==> src/rtl/cu_seq_pkg.sv <==
// Shared types and default sizes for the ComputeUnit job sequencer.
package cu_seq_pkg;

  // Job phases: wait for a command, stream config words, run the CU,
  // then hold the result until the host takes it.
  typedef enum logic [1:0] {
    IDLE   = 2'd0,
    CONFIG = 2'd1,
    RUN    = 2'd2,
    RESP   = 2'd3
  } cu_seq_state_t;

  localparam int CU_DATA_W    = 7;
  localparam int CU_CFG_WORDS = 4;

endpackage

==> src/rtl/cu_sequencer_if.sv <==
// Host command/response channel plus the CU enable/config/done bundle.
// The master modport is the sequencer side; the slave modport is the
// host/CU side that the sequencer talks to.
interface cu_sequencer_if
  import cu_seq_pkg::*;
#(
  parameter int DATA_W    = CU_DATA_W,
  parameter int CFG_WORDS = CU_CFG_WORDS
);
  logic                        cmd_valid;
  logic                        cmd_ready;
  logic [CFG_WORDS*DATA_W-1:0] cmd_cfg;
  logic                        rsp_valid;
  logic                        rsp_ready;
  logic [DATA_W-1:0]           rsp_data;
  logic                        rsp_timeout;
  logic                        io_config_enable;
  logic [DATA_W-1:0]           io_config_data;
  logic                        io_enable;
  logic                        io_done;
  logic [DATA_W-1:0]           io_scalarOut;

  modport master (
    input  cmd_valid, cmd_cfg, rsp_ready, io_done, io_scalarOut,
    output cmd_ready, rsp_valid, rsp_data, rsp_timeout,
           io_config_enable, io_config_data, io_enable
  );

  modport slave (
    output cmd_valid, cmd_cfg, rsp_ready, io_done, io_scalarOut,
    input  cmd_ready, rsp_valid, rsp_data, rsp_timeout,
           io_config_enable, io_config_data, io_enable
  );
endinterface

==> src/rtl/cu_seq_watchdog.sv <==
// RUN-phase watchdog: counts enabled cycles since the last clear and
// flags the cycle in which the count sits at TIMEOUT-1.
module cu_seq_watchdog #(
  parameter int TIMEOUT = 64
) (
  input  logic clk,
  input  logic reset,
  input  logic clear,
  input  logic count_en,
  output logic expired
);
  localparam int CNT_W = $clog2(TIMEOUT + 1);
  localparam logic [CNT_W-1:0] LAST = CNT_W'(TIMEOUT - 1);

  logic [CNT_W-1:0] count_q, count_d;

  // Clear on job acceptance, otherwise count every RUN cycle.
  always_comb begin
    count_d = count_q;
    if (clear) begin
      count_d = '0;
    end else if (count_en) begin
      count_d = count_q + 1'b1;
    end
  end

  // Count register.
  always_ff @(posedge clk) begin
    if (reset) begin
      count_q <= '0;
    end else begin
      count_q <= count_d;
    end
  end

  assign expired = count_en && (count_q == LAST);

endmodule

==> src/rtl/cu_sequencer.sv <==
// Drives one ComputeUnit through a job: accept a command, shift the
// config words in, run until io_done, return io_scalarOut to the host.
// Optional feature macro: CU_SEQ_TIMEOUT_EN adds a RUN watchdog that
// aborts the job after TIMEOUT cycles with rsp_timeout set.
module cu_sequencer
  import cu_seq_pkg::*;
#(
  parameter int DATA_W    = CU_DATA_W,
  parameter int CFG_WORDS = CU_CFG_WORDS,
  parameter int TIMEOUT   = 64
) (
  input  logic          clk,
  input  logic          reset,
  cu_sequencer_if.master bus
);
  localparam int IDX_W = (CFG_WORDS > 1) ? $clog2(CFG_WORDS) : 1;
  localparam logic [IDX_W-1:0] LAST_IDX = IDX_W'(CFG_WORDS - 1);

  cu_seq_state_t state_q, state_d;
  logic [IDX_W-1:0]            idx_q, idx_d;
  logic [CFG_WORDS*DATA_W-1:0] cfg_q, cfg_d;
  logic                        cmd_ready_q, cmd_ready_d;
  logic                        rsp_valid_q, rsp_valid_d;
  logic [DATA_W-1:0]           rsp_data_q, rsp_data_d;
  logic                        rsp_timeout_q, rsp_timeout_d;
  logic                        cfg_en_q, cfg_en_d;
  logic [DATA_W-1:0]           cfg_data_q, cfg_data_d;
  logic                        run_en_q, run_en_d;
  logic                        accept;
  logic                        expired;

  // Latched payload viewed as an array of words for indexed selection.
  logic [DATA_W-1:0] cfg_words [CFG_WORDS];
  for (genvar gi = 0; gi < CFG_WORDS; gi++) begin : g_word
    assign cfg_words[gi] = cfg_q[gi*DATA_W +: DATA_W];
  end

`ifdef CU_SEQ_TIMEOUT_EN
  cu_seq_watchdog #(
    .TIMEOUT (TIMEOUT)
  ) u_watchdog (
    .clk      (clk),
    .reset    (reset),
    .clear    (accept),
    .count_en (state_q == RUN),
    .expired  (expired)
  );
`else
  assign expired = 1'b0;
`endif

  // Next state and next registered outputs; every output is a flop so
  // each value describes what the pins show in the following cycle.
  always_comb begin
    state_d       = state_q;
    idx_d         = idx_q;
    cfg_d         = cfg_q;
    cmd_ready_d   = 1'b0;
    rsp_valid_d   = 1'b0;
    rsp_data_d    = rsp_data_q;
    rsp_timeout_d = rsp_timeout_q;
    cfg_en_d      = 1'b0;
    cfg_data_d    = '0;
    run_en_d      = 1'b0;
    accept        = 1'b0;
    case (state_q)
      IDLE: begin
        cmd_ready_d = 1'b1;
        if (bus.cmd_valid && cmd_ready_q) begin
          // First word comes straight from the command so the strobe
          // starts the cycle after acceptance.
          accept      = 1'b1;
          cfg_d       = bus.cmd_cfg;
          idx_d       = '0;
          state_d     = CONFIG;
          cmd_ready_d = 1'b0;
          cfg_en_d    = 1'b1;
          cfg_data_d  = bus.cmd_cfg[DATA_W-1:0];
        end
      end
      CONFIG: begin
        // idx_q is the word on the pins this cycle.
        if (idx_q == LAST_IDX) begin
          state_d  = RUN;
          run_en_d = 1'b1;
        end else begin
          idx_d      = idx_q + 1'b1;
          cfg_en_d   = 1'b1;
          cfg_data_d = cfg_words[idx_d];
        end
      end
      RUN: begin
        run_en_d = 1'b1;
        if (bus.io_done) begin
          // Completion takes priority over a same-cycle watchdog expiry.
          state_d       = RESP;
          run_en_d      = 1'b0;
          rsp_valid_d   = 1'b1;
          rsp_data_d    = bus.io_scalarOut;
          rsp_timeout_d = 1'b0;
        end else if (expired) begin
          state_d       = RESP;
          run_en_d      = 1'b0;
          rsp_valid_d   = 1'b1;
          rsp_data_d    = '0;
          rsp_timeout_d = 1'b1;
        end
      end
      RESP: begin
        rsp_valid_d = 1'b1;
        if (bus.rsp_ready) begin
          state_d     = IDLE;
          rsp_valid_d = 1'b0;
          cmd_ready_d = 1'b1;
        end
      end
      default: begin
        state_d     = IDLE;
        cmd_ready_d = 1'b1;
      end
    endcase
  end

  // State and output registers; reset drops any in-flight job.
  always_ff @(posedge clk) begin
    if (reset) begin
      state_q       <= IDLE;
      idx_q         <= '0;
      cfg_q         <= '0;
      cmd_ready_q   <= 1'b1;
      rsp_valid_q   <= 1'b0;
      rsp_data_q    <= '0;
      rsp_timeout_q <= 1'b0;
      cfg_en_q      <= 1'b0;
      cfg_data_q    <= '0;
      run_en_q      <= 1'b0;
    end else begin
      state_q       <= state_d;
      idx_q         <= idx_d;
      cfg_q         <= cfg_d;
      cmd_ready_q   <= cmd_ready_d;
      rsp_valid_q   <= rsp_valid_d;
      rsp_data_q    <= rsp_data_d;
      rsp_timeout_q <= rsp_timeout_d;
      cfg_en_q      <= cfg_en_d;
      cfg_data_q    <= cfg_data_d;
      run_en_q      <= run_en_d;
    end
  end

  assign bus.cmd_ready        = cmd_ready_q;
  assign bus.rsp_valid        = rsp_valid_q;
  assign bus.rsp_data         = rsp_data_q;
  assign bus.io_config_enable = cfg_en_q;
  assign bus.io_config_data   = cfg_data_q;
  assign bus.io_enable        = run_en_q;
`ifdef CU_SEQ_TIMEOUT_EN
  assign bus.rsp_timeout      = rsp_timeout_q;
`else
  assign bus.rsp_timeout      = 1'b0;
`endif

endmodule
==> src/flat_wrapper.sv <==
// flat-port wrapper written by rule: the top's interface ports become plain ports
module cu_sequencer_flat import cu_seq_pkg::*;
#(
  parameter int DATA_W    = CU_DATA_W,
  parameter int CFG_WORDS = CU_CFG_WORDS,
  parameter int TIMEOUT   = 64
)
  (clk, reset, bus_cmd_valid, bus_cmd_cfg, bus_rsp_ready, bus_io_done, bus_io_scalarOut, bus_cmd_ready, bus_rsp_valid, bus_rsp_data, bus_rsp_timeout, bus_io_config_enable, bus_io_config_data, bus_io_enable);
  cu_sequencer_if #(.DATA_W(DATA_W), .CFG_WORDS(CFG_WORDS)) bus_i ();
  input  logic clk;
  input  logic reset;
  input wire logic [$bits(bus_i.cmd_valid)-1:0] bus_cmd_valid;
  input wire logic [$bits(bus_i.cmd_cfg)-1:0] bus_cmd_cfg;
  input wire logic [$bits(bus_i.rsp_ready)-1:0] bus_rsp_ready;
  input wire logic [$bits(bus_i.io_done)-1:0] bus_io_done;
  input wire logic [$bits(bus_i.io_scalarOut)-1:0] bus_io_scalarOut;
  output wire logic [$bits(bus_i.cmd_ready)-1:0] bus_cmd_ready;
  output wire logic [$bits(bus_i.rsp_valid)-1:0] bus_rsp_valid;
  output wire logic [$bits(bus_i.rsp_data)-1:0] bus_rsp_data;
  output wire logic [$bits(bus_i.rsp_timeout)-1:0] bus_rsp_timeout;
  output wire logic [$bits(bus_i.io_config_enable)-1:0] bus_io_config_enable;
  output wire logic [$bits(bus_i.io_config_data)-1:0] bus_io_config_data;
  output wire logic [$bits(bus_i.io_enable)-1:0] bus_io_enable;
  assign bus_i.cmd_valid = bus_cmd_valid;
  assign bus_i.cmd_cfg = bus_cmd_cfg;
  assign bus_i.rsp_ready = bus_rsp_ready;
  assign bus_i.io_done = bus_io_done;
  assign bus_i.io_scalarOut = bus_io_scalarOut;
  assign bus_cmd_ready = bus_i.cmd_ready;
  assign bus_rsp_valid = bus_i.rsp_valid;
  assign bus_rsp_data = bus_i.rsp_data;
  assign bus_rsp_timeout = bus_i.rsp_timeout;
  assign bus_io_config_enable = bus_i.io_config_enable;
  assign bus_io_config_data = bus_i.io_config_data;
  assign bus_io_enable = bus_i.io_enable;
  cu_sequencer #(.DATA_W(DATA_W), .CFG_WORDS(CFG_WORDS), .TIMEOUT(TIMEOUT)) u_core (.clk(clk), .reset(reset), .bus(bus_i));
endmodule
==> config.mk <==
export PLATFORM = asap7
export DESIGN_NAME = cu_sequencer_flat
export DESIGN_NICKNAME = d
export VERILOG_FILES = /design/src/rtl/cu_seq_pkg.sv /design/src/rtl/cu_sequencer_if.sv /design/src/rtl/cu_seq_watchdog.sv /design/src/rtl/cu_sequencer.sv /design/src/flat_wrapper.sv
export SDC_FILE = /design/constraint.sdc
export NUM_CORES = 1
export LEC_CHECK = 0
export BUFFER_PORTS_ARGS = -buffer_cell BUFx2_ASAP7_75t_R
export CORE_UTILIZATION = 57
export CORNER = BC
export DETAILED_ROUTE_END_ITERATION = 16
export MAX_ROUTING_LAYER = M5
export PLACE_DENSITY = 0.95
export SYNTH_ARGS = -nofsm -noshare
export SYNTH_HDL_FRONTEND = slang
export SYNTH_HIERARCHICAL = 1
export SYNTH_MINIMUM_KEEP_SIZE = 0
export SYNTH_SLANG_ARGS = --single-unit
==> constraint.sdc <==
# times in ps, capacitances in fF
create_clock -name clk -period 280 [get_ports clk]
set_input_delay 28 -clock clk [delete_from_list [all_inputs] [get_ports clk]]
set_output_delay 28 -clock clk [all_outputs]
set_load 2 [all_outputs]
After elaboration in Yosys (flattened, before gate mapping)
Index checks and enable logic that the tools add are counted.

storage, ports and cells
  register bits = 50
  latch bits = 0
  bits in writable memories = 0
  ROM bits = 0
  input port bits = 40
  output and inout bits = 19
  logic and storage cells = 55
  memories kept = 0

operators by class
  add/sub/neg operators = 1
  multiply operators = 0
  div/mod/pow operators = 0
  order comparisons = 1
  eq/ne operators = 9
  shift operators = 0
  muxes and demuxes = 27
  bitwise operators = 1
  reduce and logical (&&, ||, !) cells = 7

operators by type and width
  kind                                                    count
  2-to-1 mux 7 bit                                        5
  binary-select mux 7 bit (select 2 bit)                  1
  one-hot mux 7 bit (2 select lines)                      1
  2-to-1 mux 2 bit                                        6
  2-to-1 mux 1 bit                                        8
  one-hot mux 1 bit (2 select lines)                      4
  one-hot mux 2 bit (4 select lines)                      1
  equality test 2 bit (second input constant)             3
  inequality test 2 bit (second input constant)           3
  inequality test 2 x 1 -> 1 bit (second input constant)  2
  one-hot mux 2 bit (2 select lines)                      1
  AND reduction 2 bit                                     2
  AND reduction 4 bit                                     1
  >= comparator 3 bit (second input constant)             1
  NOT 2 -> 3 bit                                          1
  AND reduction 3 bit                                     1
  adder 2 x 1 -> 2 bit (second input constant)            1
  equality test 2 x 1 -> 1 bit (second input constant)    1
  zero test 2 bit                                         1
  nonzero test 2 bit                                      1
  logical AND 1 bit                                       1

Logic depth before layout (Yosys ltp)
Gate-level depths: netlist (run 1).

  word-level depth = 7
  mapped depth = 6
  mapped depth without buffers = 4

Worst setup path after synthesis (run 1)
No wires, ideal clock.

  kind = flip-flop to flip-flop
  start = register u_core.state_q[0]
  end = register u_core.rsp_data_q[4] (netlist: u_core/bus.rsp_data[4])
  setup time = 15.2 ps
  arrival time = 154.3 ps
  data required time = 264.8 ps
  setup slack = 110.5 ps
  stages on the path, launching flop included = 6
  buffers on the path = 1
  period minus slack after synthesis = 169.5 ps
  path through = DFFHQNx1 -> INVx2 -> OR3x1 -> BUFx3 -> NAND2x1 -> OA211x2

between the ends
  longest elaborated chain between the ends = 2

ends and longest elaborated chain
  what                           RTL line             text
  from (decl)                    cu_sequencer.sv:19   cu_seq_state_t state_q, state_d;
  from (signal assigned)         cu_sequencer.sv:138  state_q <= state_d;
  equality test 2 bit            cu_sequencer.sv:66   case (state_q)
  AND reduction 2 bit (no line)  --
  to (signal assigned)           cu_sequencer.sv:143  rsp_data_q <= rsp_data_d;
  to (decl)                      cu_sequencer.sv:24   logic [DATA_W-1:0] rsp_data_q, rsp_data_d;

Every way passes these cells.
A chain may end at the register's enable or synchronous reset.

Final worst setup path (run 1)
  start = register u_core.state_q[1]
  end = register u_core.cfg_q[11]

between the ends
  longest elaborated chain between the ends = 2

ends and longest elaborated chain
  what                           RTL line             text
  zero test 2 bit                cu_sequencer.sv:66
  AND reduction 2 bit (no line)  --
  to (signal assigned)           cu_sequencer.sv:140  cfg_q <= cfg_d;
  to (decl)                      cu_sequencer.sv:21   logic [CFG_WORDS*DATA_W-1:0] cfg_q, cfg_d;

Every way passes these cells.

==> impl_metrics.yaml, run 1 <==
outcome:
  status: "finished clean"
placed_design:
  setup_slack_after_placement_ps: 69.5
  gp_routability_congestion: 0.543
  dp.final_hpwl_microns: 368
  portBuffers: 57
yosys:
  synth_top_area_frac: 0.465
  synth_comb_area_leader: "compound AO/OA/AOI/OAI gates"
  synth_xor_xnor_area_share: 0
  syn_area_sq_um: 28.9
  synthDominantAreaCellType: "DFFHQNx1_ASAP7_75t_R"
  postSynthNetCount: 251
  synthCells: 211
  synth_seq_area_share: 0.465
  synth.area.top_cells: "DFFHQNx1_ASAP7_75t_R, OA211x2_ASAP7_75t_R, NAND2x1_ASAP7_75t_R"
  synthDistinctLibCells: 24
  syn_area_per_cell_sq_um: 0.137
  yosysMostFrequentCell: "DFFHQNx1_ASAP7_75t_R"
  most_instantiated_cells_after_synthesis: "DFFHQNx1_ASAP7_75t_R, OA211x2_ASAP7_75t_R, NAND2x1_ASAP7_75t_R"
  yosys.area_share.simple: 0.173
  synth-main-ff-cell: "DFFHQNx1_ASAP7_75t_R"
  yosys.area_share.adder: 0
  ys_async_rst_share: 0
  yosys_warnings: 33
  synth_compound_area_frac: 0.267
  postSynthRegisterBits: 46
sta:
  final.setup.tns_ps: 0
  setup_viol: 0
  timing.final.crit_period_ps: 212
  slew_violations: 0
  max_slew_margin: 0.691
  finalWorstSetupSlack_ps: 68.5
  max_slew.worst_pin.slew_ps: 98.9
  clock-skew-final_ps: 3.33
  clock.fmax_mhz: 4730
  final_hold_viol_count: 0
  grt_setup_unrepaired: "no"
  fin_crit_sh: 0.756
critical_path:
  end_kind: "flip-flop"
  crit_path_max_fanout: 20
  crit_path_cell_trace: "NAND2x2, OR3x1, BUFx6f, NAND2x1, OA211x2"
  worst-endpoint-required_ps: 313
  crit_path_max_incr_delay_ps: 66
  critPathTopFamily: "simple AND/OR/NAND/NOR gates"
  worst-setup-path-type: "flip-flop to flip-flop"
  critPathSlowestCell: "DFFHQNx1_ASAP7_75t_R"
  critical_path.startpoint_type: "flip-flop"
  critical_path.n_buffers_inverters: 1
  arrival_ps: 245
cells_and_area:
  final_net_count: 306
  final_layout_size_suffix_gt1_frac: 0.468
  layout-area-overhead-vs-synth_pct: 19.3
  antennaDiodeCount: 0
power:
  pwr-share-comb: 0.182
  power.share.switching: 0.270
  power_density_nw_per_um2: 14800
  vdd_drop_max_mv: 3.77
  cellInternalPower_w: 0.000371
  power_frac_seq: 0.565
  clock_power_share: 0.253
  net-switching-power_w: 0.000137
  leakage_nw: 20.3
floorplan:
  top_level_ports: 59
  die_h_microns: 9.11
  die_w_microns: 9.11
  floorplan.rows: 26
  core_sq_um: 49.7
  design.die.area_sq_um: 83.1
  initial_util: 0.581
global_route:
  wire_length_of_the_first_global_routing_pass_microns: 796
  overall_overflow_remaining_after_global_route: 0
  grt_pass1_vias: 1890
  grt_use_total: 0.0996
  grt_max_degree: 35
clock_tree:
  clock-sinks: 46
  clkSlewWorstSetupHoldPaths_ps: 30
  tritoncts: "done"
  number_of_buffers_inserted_for_hold_repair_after_clock_tree_synthesis: 1
  total_cts_buffers: 5
  cts-htree-levels: 2
  post_cts_resized: 0
  clk_buf_depth: 2
  worst_skew_pair.late_latency_ps: 40
  postCtsSetupBuffers: 0
  cts.root.buffer_cell: "BUFx2_ASAP7_75t_R"
run:
  cap_viol_max_count: 0
drt:
  m4_wirelength_microns: 51
  number_of_vias_per_cell_after_detailed_routing: 6.19
  firstDrtPassIters: 3
  wl_m2_microns: 183
  initialDrtViolationCount: 59
  route.top_layer_used: "M5"
  dr_total_vias: 1976
  wl_m3_microns: 222
  route.final.wire_length_microns: 489
  ant_nets: 0
  route.detailed.wl_per_inst_microns: 1.53
  route.detailed.drc: 0
hold_path:
  timing.hold.worst.class: "input pin to flip-flop"
## worst register-to-register path, delay by kind of cell, from the launching register on
family / cells / stage delay [ps]
simple gates: 3 / 84
compound gates: 1 / 20
buf+inv: 1 / 35
flops: 1 / 66
## state kept, by name, indices dropped and copies added (netlist names)
name                         flops
u_core/bus.cmd_ready             1
u_core/bus.io_config_data        7
u_core/bus.io_config_enable      1
u_core/bus.io_enable             1
u_core/bus.rsp_data              7
u_core/bus.rsp_valid             1
u_core/cfg_q                    24
u_core/idx_q                     2
u_core/state_q                   2
## area by class of cell
cell class | instances | area [sq um]
clock buffers | 8 | 0.714
fillers | 259 | 15.3
inverters | 25 | 1.11
multi-input cells | 122 | 12.7
flip-flops and latches | 46 | 13.4
well taps | 52 | 1.52
tie cells | 1 | 0.0437
repair buffers | 65 | 4.91
## cells by family (layout without fill, tap and decap cells)
family | Yosys count | in the layout
other | 1 | 1
buffers and inverters | 42 | 98
DFF | 46 | 46
and+or+nand+nor | 56 | 56
AOI/OAI and AO/OA | 66 | 66
## path summary, 6_finish.rpt
check                                       from                             endpoint  slack [ps]  cells after the start
max               u_core/state_q[1]$_SDFFE_PP0P_        u_core/cfg_q[11]$_SDFFE_PP0P_          68                      5
max reg2reg       u_core/state_q[1]$_SDFFE_PP0P_        u_core/cfg_q[11]$_SDFFE_PP0P_          68                      5
min reg2reg  u_core/bus.rsp_data[4]$_SDFFE_PP0P_  u_core/bus.rsp_data[4]$_SDFFE_PP0P_          58                      2
min                              bus_cmd_cfg[10]        u_core/cfg_q[10]$_SDFFE_PP0P_           5                      2
## stage by stage
stage	std cells	total power, W	util	hold WS, ps	cell area [sq um]
floorplan	211	0.000369	-	33.2	28.9
global placement	307	0.000386	0.673	42.2	33.4
detailed placement	307	0.000388	0.673	42.4	33.4
CTS	316	0.000509	0.688	0.227	34.2
global route	319	0.000522	0.693	1.77	34.4
finish	319	0.000508	0.693	4.68	34.4
## power by group through the flow
stage / registers (W) / clock network (W) / logic, W
final: 0.000287 / 0.000128 / 0.0000927
after global routing: 0.000288 / 0.000137 / 0.0000967
after CTS: 0.000287 / 0.000130 / 0.0000918
after detailed placement: 0.000297 / 0 / 0.0000912
after global placement: 0.000296 / 0 / 0.0000898
after floorplan: 0.000293 / 0 / 0.0000756
## cell usage in the layout, fill, tap and decap left out
cell type and count:
AO22x1_ASAP7_75t_R 1, BUFx2_ASAP7_75t_R 66, OR4x1_ASAP7_75t_R 1, BUFx3_ASAP7_75t_R 2, BUFx4f_ASAP7_75t_R 3, AND2x2_ASAP7_75t_R 7, OAI21x1_ASAP7_75t_R 3, OR3x1_ASAP7_75t_R 5
INVx1_ASAP7_75t_R 24, AO21x1_ASAP7_75t_R 4, OAI22x1_ASAP7_75t_R 7, TIELOx1_ASAP7_75t_R 1, INVx2_ASAP7_75t_R 1, AO32x1_ASAP7_75t_R 3, NAND2x1_ASAP7_75t_R 32, NOR2x1_ASAP7_75t_R 5
OA211x2_ASAP7_75t_R 33, AOI211x1_ASAP7_75t_R 1, AND3x1_ASAP7_75t_R 4, AOI21x1_ASAP7_75t_R 4, OA21x2_ASAP7_75t_R 10, BUFx6f_ASAP7_75t_R 2, AND4x1_ASAP7_75t_R 1, NAND2x2_ASAP7_75t_R 1
DFFHQNx1_ASAP7_75t_R 46
## layer usage
metal,vias to the layer above,track usage
M1,825,-
M3,115,0.146
M6,0,-
M7,-,-
M4,38,0.0267
M2,998,0.167
M5,0,0.0349
Power figures use the tool's default switching activity.
==> run 2, diff against run 1 <==
Settings changed: CORE_UTILIZATION 57 to 53, PLACE_DENSITY 0.95 to 0.9.
Clock period 280 ps to 212 ps, I/O delays scaled along.
==> run 2 against run 1 <==
Die area up 5.9%. Non-clock buffer count up 31. Clock power up 66%. Critical path depth down 1. Register-to-register slack worse by 38 ps. Critical path type unchanged. Largest cell class unchanged. Largest power group unchanged. Highest routed layer unchanged.
==> impl_metrics.yaml, run 2 (synthesis results as in run 1) <==
hold_path:
  min_path_cells: 3
  min_delay_worst_endpoint: "u_core/state_q[1]$_SDFFE_PP0P_"
  timing.hold.worst.class: "input pin to flip-flop"
  worstHoldStart: "bus_rsp_ready"
drt:
  ant_nets: 0
  wl_m3_microns: 249
  firstDrtPassIters: 2
  route.final.wire_length_microns: 518
  route.detailed.wl_per_inst_microns: 1.47
  number_of_vias_per_cell_after_detailed_routing: 6.02
  dr_total_vias: 2118
  route.detailed.drc: 0
  m4_wirelength_microns: 47
  initialDrtViolationCount: 73
  wl_m2_microns: 184
critical_path:
  worst-endpoint-required_ps: 244
  arrival_ps: 214
  timing.reg2reg.worst_path_depth: 4
  crit_path_max_fanout: 14
  r2r_start: "u_core/state_q[0]$_SDFFE_PP0P_"
  worst-setup-path-type: "flip-flop to flip-flop"
  crit_path_max_incr_delay_ps: 63
  worst-r2r-setup-slack_ps: 30
  crit_path_cell_trace: "INVx2, OR3x1, NAND2x1, OA211x2"
  critPathSlowestCell: "DFFHQNx1_ASAP7_75t_R"
  r2r_end: "u_core/bus.rsp_data[4]$_SDFFE_PP0P_"
  critical_path.startpoint_type: "flip-flop"
  end_kind: "flip-flop"
clock_tree:
  clkSlewWorstSetupHoldPaths_ps: 31
  cts.root.buffer_cell: "BUFx2_ASAP7_75t_R"
  worst_skew_pair.late_latency_ps: 41
  total_cts_buffers: 5
  post_cts_resized: 0
  postCtsSetupBuffers: 0
  cts-htree-levels: 2
  tritoncts: "done"
  clock-sinks: 46
  clk_buf_depth: 2
sta:
  final.setup.tns_ps: 0
  max_slew_margin: 0.739
  timing.final.crit_period_ps: 182
  setup_viol: 0
  clock.fmax_mhz: 5500
  clock-skew-final_ps: 3.67
  max_slew.worst_pin.slew_ps: 83.4
  fin_crit_sh: 0.857
  finalWorstSetupSlack_ps: 30.3
  slew_violations: 0
  final_hold_viol_count: 0
  grt_setup_unrepaired: "no"
run:
  cap_viol_max_count: 0
floorplan:
  floorplan.rows: 27
  initial_util: 0.539
  core_sq_um: 53.5
  top_level_ports: 59
  die_h_microns: 9.38
  design.die.area_sq_um: 87.9
  die_w_microns: 9.38
placed_design:
  dp.final_hpwl_microns: 364
  setup_slack_after_placement_ps: 33.2
  gp_routability_congestion: 0.553
  portBuffers: 57
cells_and_area:
  antennaDiodeCount: 0
  highest_count_cells_in_the_layout_ignoring_fill_and_taps: "BUFx2_ASAP7_75t_R, DFFHQNx1_ASAP7_75t_R, OA211x2_ASAP7_75t_R, NAND2x1_ASAP7_75t_R, INVx1_ASAP7_75t_R"
  mostFrequentLayoutCell: "BUFx2_ASAP7_75t_R"
  final.fill_count: 274
  largest_register: "u_core/cfg_q"
  multi_input_area_sq_um: 12.7
  register_area_sq_um: 13.4
  final_layout_size_suffix_gt1_frac: 0.523
  final_net_count: 337
  layout-area-overhead-vs-synth_pct: 28.1
  largest_register_ffs: 24
global_route:
  overall_overflow_remaining_after_global_route: 0
  grt_use_total: 0.100
  grt_max_degree: 34
  grt_pass1_vias: 2172
  wire_length_of_the_first_global_routing_pass_microns: 893
power:
  power.share.switching: 0.261
  cellInternalPower_w: 0.000537
  leakage_nw: 22.0
  net-switching-power_w: 0.000189
  pwr-share-comb: 0.186
  vdd_drop_max_mv: 5.98
  power_density_nw_per_um2: 19600
  clock_power_share: 0.293
  power_frac_seq: 0.522
outcome:
  status: "finished clean"
==> run 2: cell count changes in the layout (fill, tap and decap cells not counted), sizes merged <==
cell,previous run,this run
INV,25,26
BUF,73,103
==> run 2: per-stage QoR <==
| step | hold slack, ps | total power [W] | cells | utilization | instance area (sq um) |
|---|---|---|---|---|---|
| CTS | 0.182 | 0.000727 | 351 | 0.689 | 36.9 |
| detailed placement | 35.3 | 0.000511 | 309 | 0.625 | 33.5 |
| global placement | 35.1 | 0.000510 | 309 | 0.625 | 33.5 |
| global route | 2.71 | 0.000742 | 352 | 0.690 | 37.0 |
| finish | 4.44 | 0.000726 | 352 | 0.690 | 37.0 |
| floorplan | 26.4 | 0.000487 | 211 | - | 28.9 |
==> run 2: critical path, delay by kind of cell, from the launching register on <==
| kind | cells | cell delay (ps) |
|---|---|---|
| AND/OR/NAND/NOR | 2 | 70 |
| flip-flops | 1 | 63 |
| AO/OA/AOI/OAI | 1 | 22 |
| buffers and inverters | 1 | 16 |
==> run 2: area by class of cell <==
type,instances,share of cell area
Clock buffer,7,0.0237
Clock inverter,1,0.00197
Inverter,25,0.0300
Multi-Input combinational cell,122,0.344
Sequential cell,46,0.363
Tap cell,54,0.0426
Tie cell,1,0.00118
Timing Repair Buffer,96,0.194
==> run 2: metal layers <==
| metal | vias up | track usage | share of wire |
|---|---|---|---|
| M1 | 887 | - | - |
| M2 | 1089 | 0.153 | 0.36 |
| M3 | 100 | 0.156 | 0.48 |
| M4 | 42 | 0.0281 | 0.091 |
| M5 | 0 | 0.0397 | 0.071 |
| M6 | 0 | - | 0 |
| M7 | - | - | 0 |
==> run 2: worst max path at each step <==
stage / slack (ps) / depth (start not counted) / startpoint / to
6_report: 30 / 4 / u_core/state_q[0]$_SDFFE_PP0P_ / u_core/bus.rsp_data[4]$_SDFFE_PP0P_
5_1_grt: 25 / 4 / u_core/state_q[0]$_SDFFE_PP0P_ / u_core/bus.rsp_data[4]$_SDFFE_PP0P_
2_1_floorplan: 43 / 5 / u_core/state_q[0]$_SDFFE_PP0P_ / u_core/bus.rsp_data[4]$_SDFFE_PP0P_
3_5_place_dp: 33 / 4 / u_core/state_q[0]$_SDFFE_PP0P_ / u_core/bus.rsp_data[5]$_SDFFE_PP0P_
4_1_cts: 32 / 4 / u_core/state_q[0]$_SDFFE_PP0P_ / u_core/bus.rsp_data[6]$_SDFFE_PP0P_
3_3_place_gp: 37 / 4 / u_core/state_q[0]$_SDFFE_PP0P_ / u_core/bus.rsp_data[6]$_SDFFE_PP0P_
==> run 2: power by group through the flow <==
stage | Clock [W] | Sequential [W] | Combinational [W]
detailed placement | 0 | 0.000391 | 0.000121
CTS | 0.000214 | 0.000378 | 0.000134
floorplan | 0 | 0.000388 | 0.0000998
global placement | 0 | 0.000391 | 0.000120
global route | 0.000221 | 0.000380 | 0.000141
finish | 0.000212 | 0.000379 | 0.000135
==> run 2: timing repair <==
item	CTS	global route
hold endpoints to repair	37	1
hold buffers	34	1
endpoints found under the setup margin	0	0
==> run 3, diff against run 2 <==
Settings changed: PLACE_DENSITY 0.9 to 0.81.
==> run 3 against run 2 <==
Combinational power about the same. First-iteration DRC count shrank 16%. Maximum frequency down 2.2%. Via count down 1.6%. Final area decreased by 1.3%. Worst setup slack got worse by 4.1 ps. Clock power is 29% lower. Sequential share of layout area up 0.49 points.
==> impl_metrics.yaml, run 3 (synthesis results as in run 1) <==
critical_path:
  worst-r2r-setup-slack_ps: 26
  arrival_ps: 218
  crit_start: "u_core/state_q[0]$_SDFFE_PP0P_"
  crit_path_max_fanout: 50
  r2r_end: "u_core/cfg_q[17]$_SDFFE_PP0P_"
  worst-setup-path-type: "flip-flop to flip-flop"
  critPathCapture: "u_core/cfg_q[17]$_SDFFE_PP0P_"
  timing.reg2reg.worst_path_depth: 5
  worst-endpoint-required_ps: 244
  end_kind: "flip-flop"
  r2r_start: "u_core/state_q[0]$_SDFFE_PP0P_"
  critical_path.startpoint_type: "flip-flop"
clock_tree:
  clock-sinks: 46
  total_cts_buffers: 5
  post_cts_resized: 0
  clkSlewWorstSetupHoldPaths_ps: 28
  worst_skew_pair.late_latency_ps: 40
  cts.root.buffer_cell: "BUFx2_ASAP7_75t_R"
  cts-htree-levels: 2
  clk_buf_depth: 2
  tritoncts: "done"
hold_path:
  timing.hold.worst.class: "input pin to flip-flop"
  worstHoldStart: "reset"
drt:
  firstDrtPassIters: 3
  initialDrtViolationCount: 61
  dr_total_vias: 2084
  route.detailed.wl_per_inst_microns: 1.47
  route.detailed.drc: 0
  route.final.wire_length_microns: 517
  number_of_vias_per_cell_after_detailed_routing: 5.94
  ant_nets: 0
cells_and_area:
  largest_register: "u_core/cfg_q"
  final_net_count: 336
  fin_util: 0.681
  multi_input_area_sq_um: 12.7
  layout-area-overhead-vs-synth_pct: 26.4
  final.fill_count: 296
  highest_count_cells_in_the_layout_ignoring_fill_and_taps: "BUFx2_ASAP7_75t_R, DFFHQNx1_ASAP7_75t_R, OA211x2_ASAP7_75t_R, NAND2x1_ASAP7_75t_R, INVx1_ASAP7_75t_R"
  largest_register_ffs: 24
  antennaDiodeCount: 0
  final_layout_size_suffix_gt1_frac: 0.522
  register_area_sq_um: 13.4
  mostFrequentLayoutCell: "BUFx2_ASAP7_75t_R"
  fin_cells: 351
sta:
  timing.final.crit_period_ps: 186
  grt_setup_unrepaired: "no"
  setup_viol: 0
  final.setup.tns_ps: 0
  fin_crit_sh: 0.876
  slew_violations: 0
  max_slew.worst_pin.slew_ps: 84.5
  clock-skew-final_ps: 3.01
  final_hold_viol_count: 0
  max_slew_margin: 0.736
  clock.fmax_mhz: 5380
run:
  cap_viol_max_count: 0
power:
  leakage_nw: 21.5
  power_density_nw_per_um2: 18200
  power.share.switching: 0.276
  net-switching-power_w: 0.000183
  cellInternalPower_w: 0.000479
  pwr-share-comb: 0.203
  clock_power_share: 0.226
  vdd_drop_max_mv: 3.74
  power_frac_seq: 0.571
outcome:
  status: "finished clean"
floorplan:
  die_h_microns: 9.38
  die_w_microns: 9.38
  floorplan.rows: 27
  core_sq_um: 53.5
  initial_util: 0.539
  design.die.area_sq_um: 87.9
  top_level_ports: 59
global_route:
  grt_use_total: 0.0984
  wire_length_of_the_first_global_routing_pass_microns: 861
  overall_overflow_remaining_after_global_route: 0
  grt_max_degree: 51
  grt_pass1_vias: 2055
placed_design:
  gp_routability_congestion: 0.553
  dp.final_hpwl_microns: 354
  numPlacedInstances: 309
  portBuffers: 57
run 3: metal layers:
| layer | wire length, microns | global-route usage | vias up |
|---|---|---|---|
| M7 | 0 | - | - |
| M2 | 193 | 0.159 | 1048 |
| M1 | - | - | 885 |
| M3 | 237 | 0.146 | 112 |
| M4 | 47 | 0.0235 | 39 |
| M5 | 38 | 0.0417 | 0 |
| M6 | 0 | - | 0 |
run 3: timing repair:
| action | 4_1_cts | 5_1_grt |
|---|---|---|
| hold endpoints to repair | 37 | 0 |
| setup buffers | 0 | 0 |
| hold buffers | 34 | 0 |
run 3: critical path, cell delays in order, from the launching register on:
cell	delay [ps]
DFFHQNx1_ASAP7_75t_R	63
NAND2x2_ASAP7_75t_R	11
OR3x1_ASAP7_75t_R	24
BUFx6f_ASAP7_75t_R	26
NAND2x1_ASAP7_75t_R	16
OA211x2_ASAP7_75t_R	21
run 3: layout make-up:
class                   instances  share of cell area
repair buffers                 95               0.193
well taps                      54              0.0432
inverters                      25              0.0304
tie cells                       1             0.00120
multi-input cells             122               0.348
clock buffers                   7              0.0140
clock inverters                 1             0.00200
flip-flops and latches         46               0.368
run 3: stage by stage:
stage	power, W	hold slack, ps	instance area [sq um]	setup WS (ps)
after floorplan	0.000487	26.4	28.9	42.5
after global placement	0.000510	35.4	33.4	32.9
after detailed placement	0.000511	35.3	33.4	30.9
after CTS	0.000664	1.28	36.5	30.9
after global routing	0.000680	2.03	36.5	22.4
final	0.000662	2.93	36.5	26.2
run 3: power groups by stage:
stage	Sequential, W	Combinational [W]	Clock, W
floorplan	0.000388	0.0000998	0
global placement	0.000391	0.000119	0
detailed placement	0.000390	0.000121	0
CTS	0.000378	0.000134	0.000151
global route	0.000380	0.000141	0.000160
finish	0.000378	0.000134	0.000150
run 3: worst min-delay path by stage:
stage / end / cells past startpoint
2_1_floorplan: u_core/bus.io_config_data[0]$_SDFF_PP0_ / 1
3_3_place_gp: u_core/bus.io_enable$_SDFF_PP0_ / 2
3_5_place_dp: u_core/bus.io_enable$_SDFF_PP0_ / 2
4_1_cts: u_core/state_q[1]$_SDFFE_PP0P_ / 3
5_1_grt: u_core/state_q[1]$_SDFFE_PP0P_ / 3
6_report: u_core/state_q[1]$_SDFFE_PP0P_ / 3
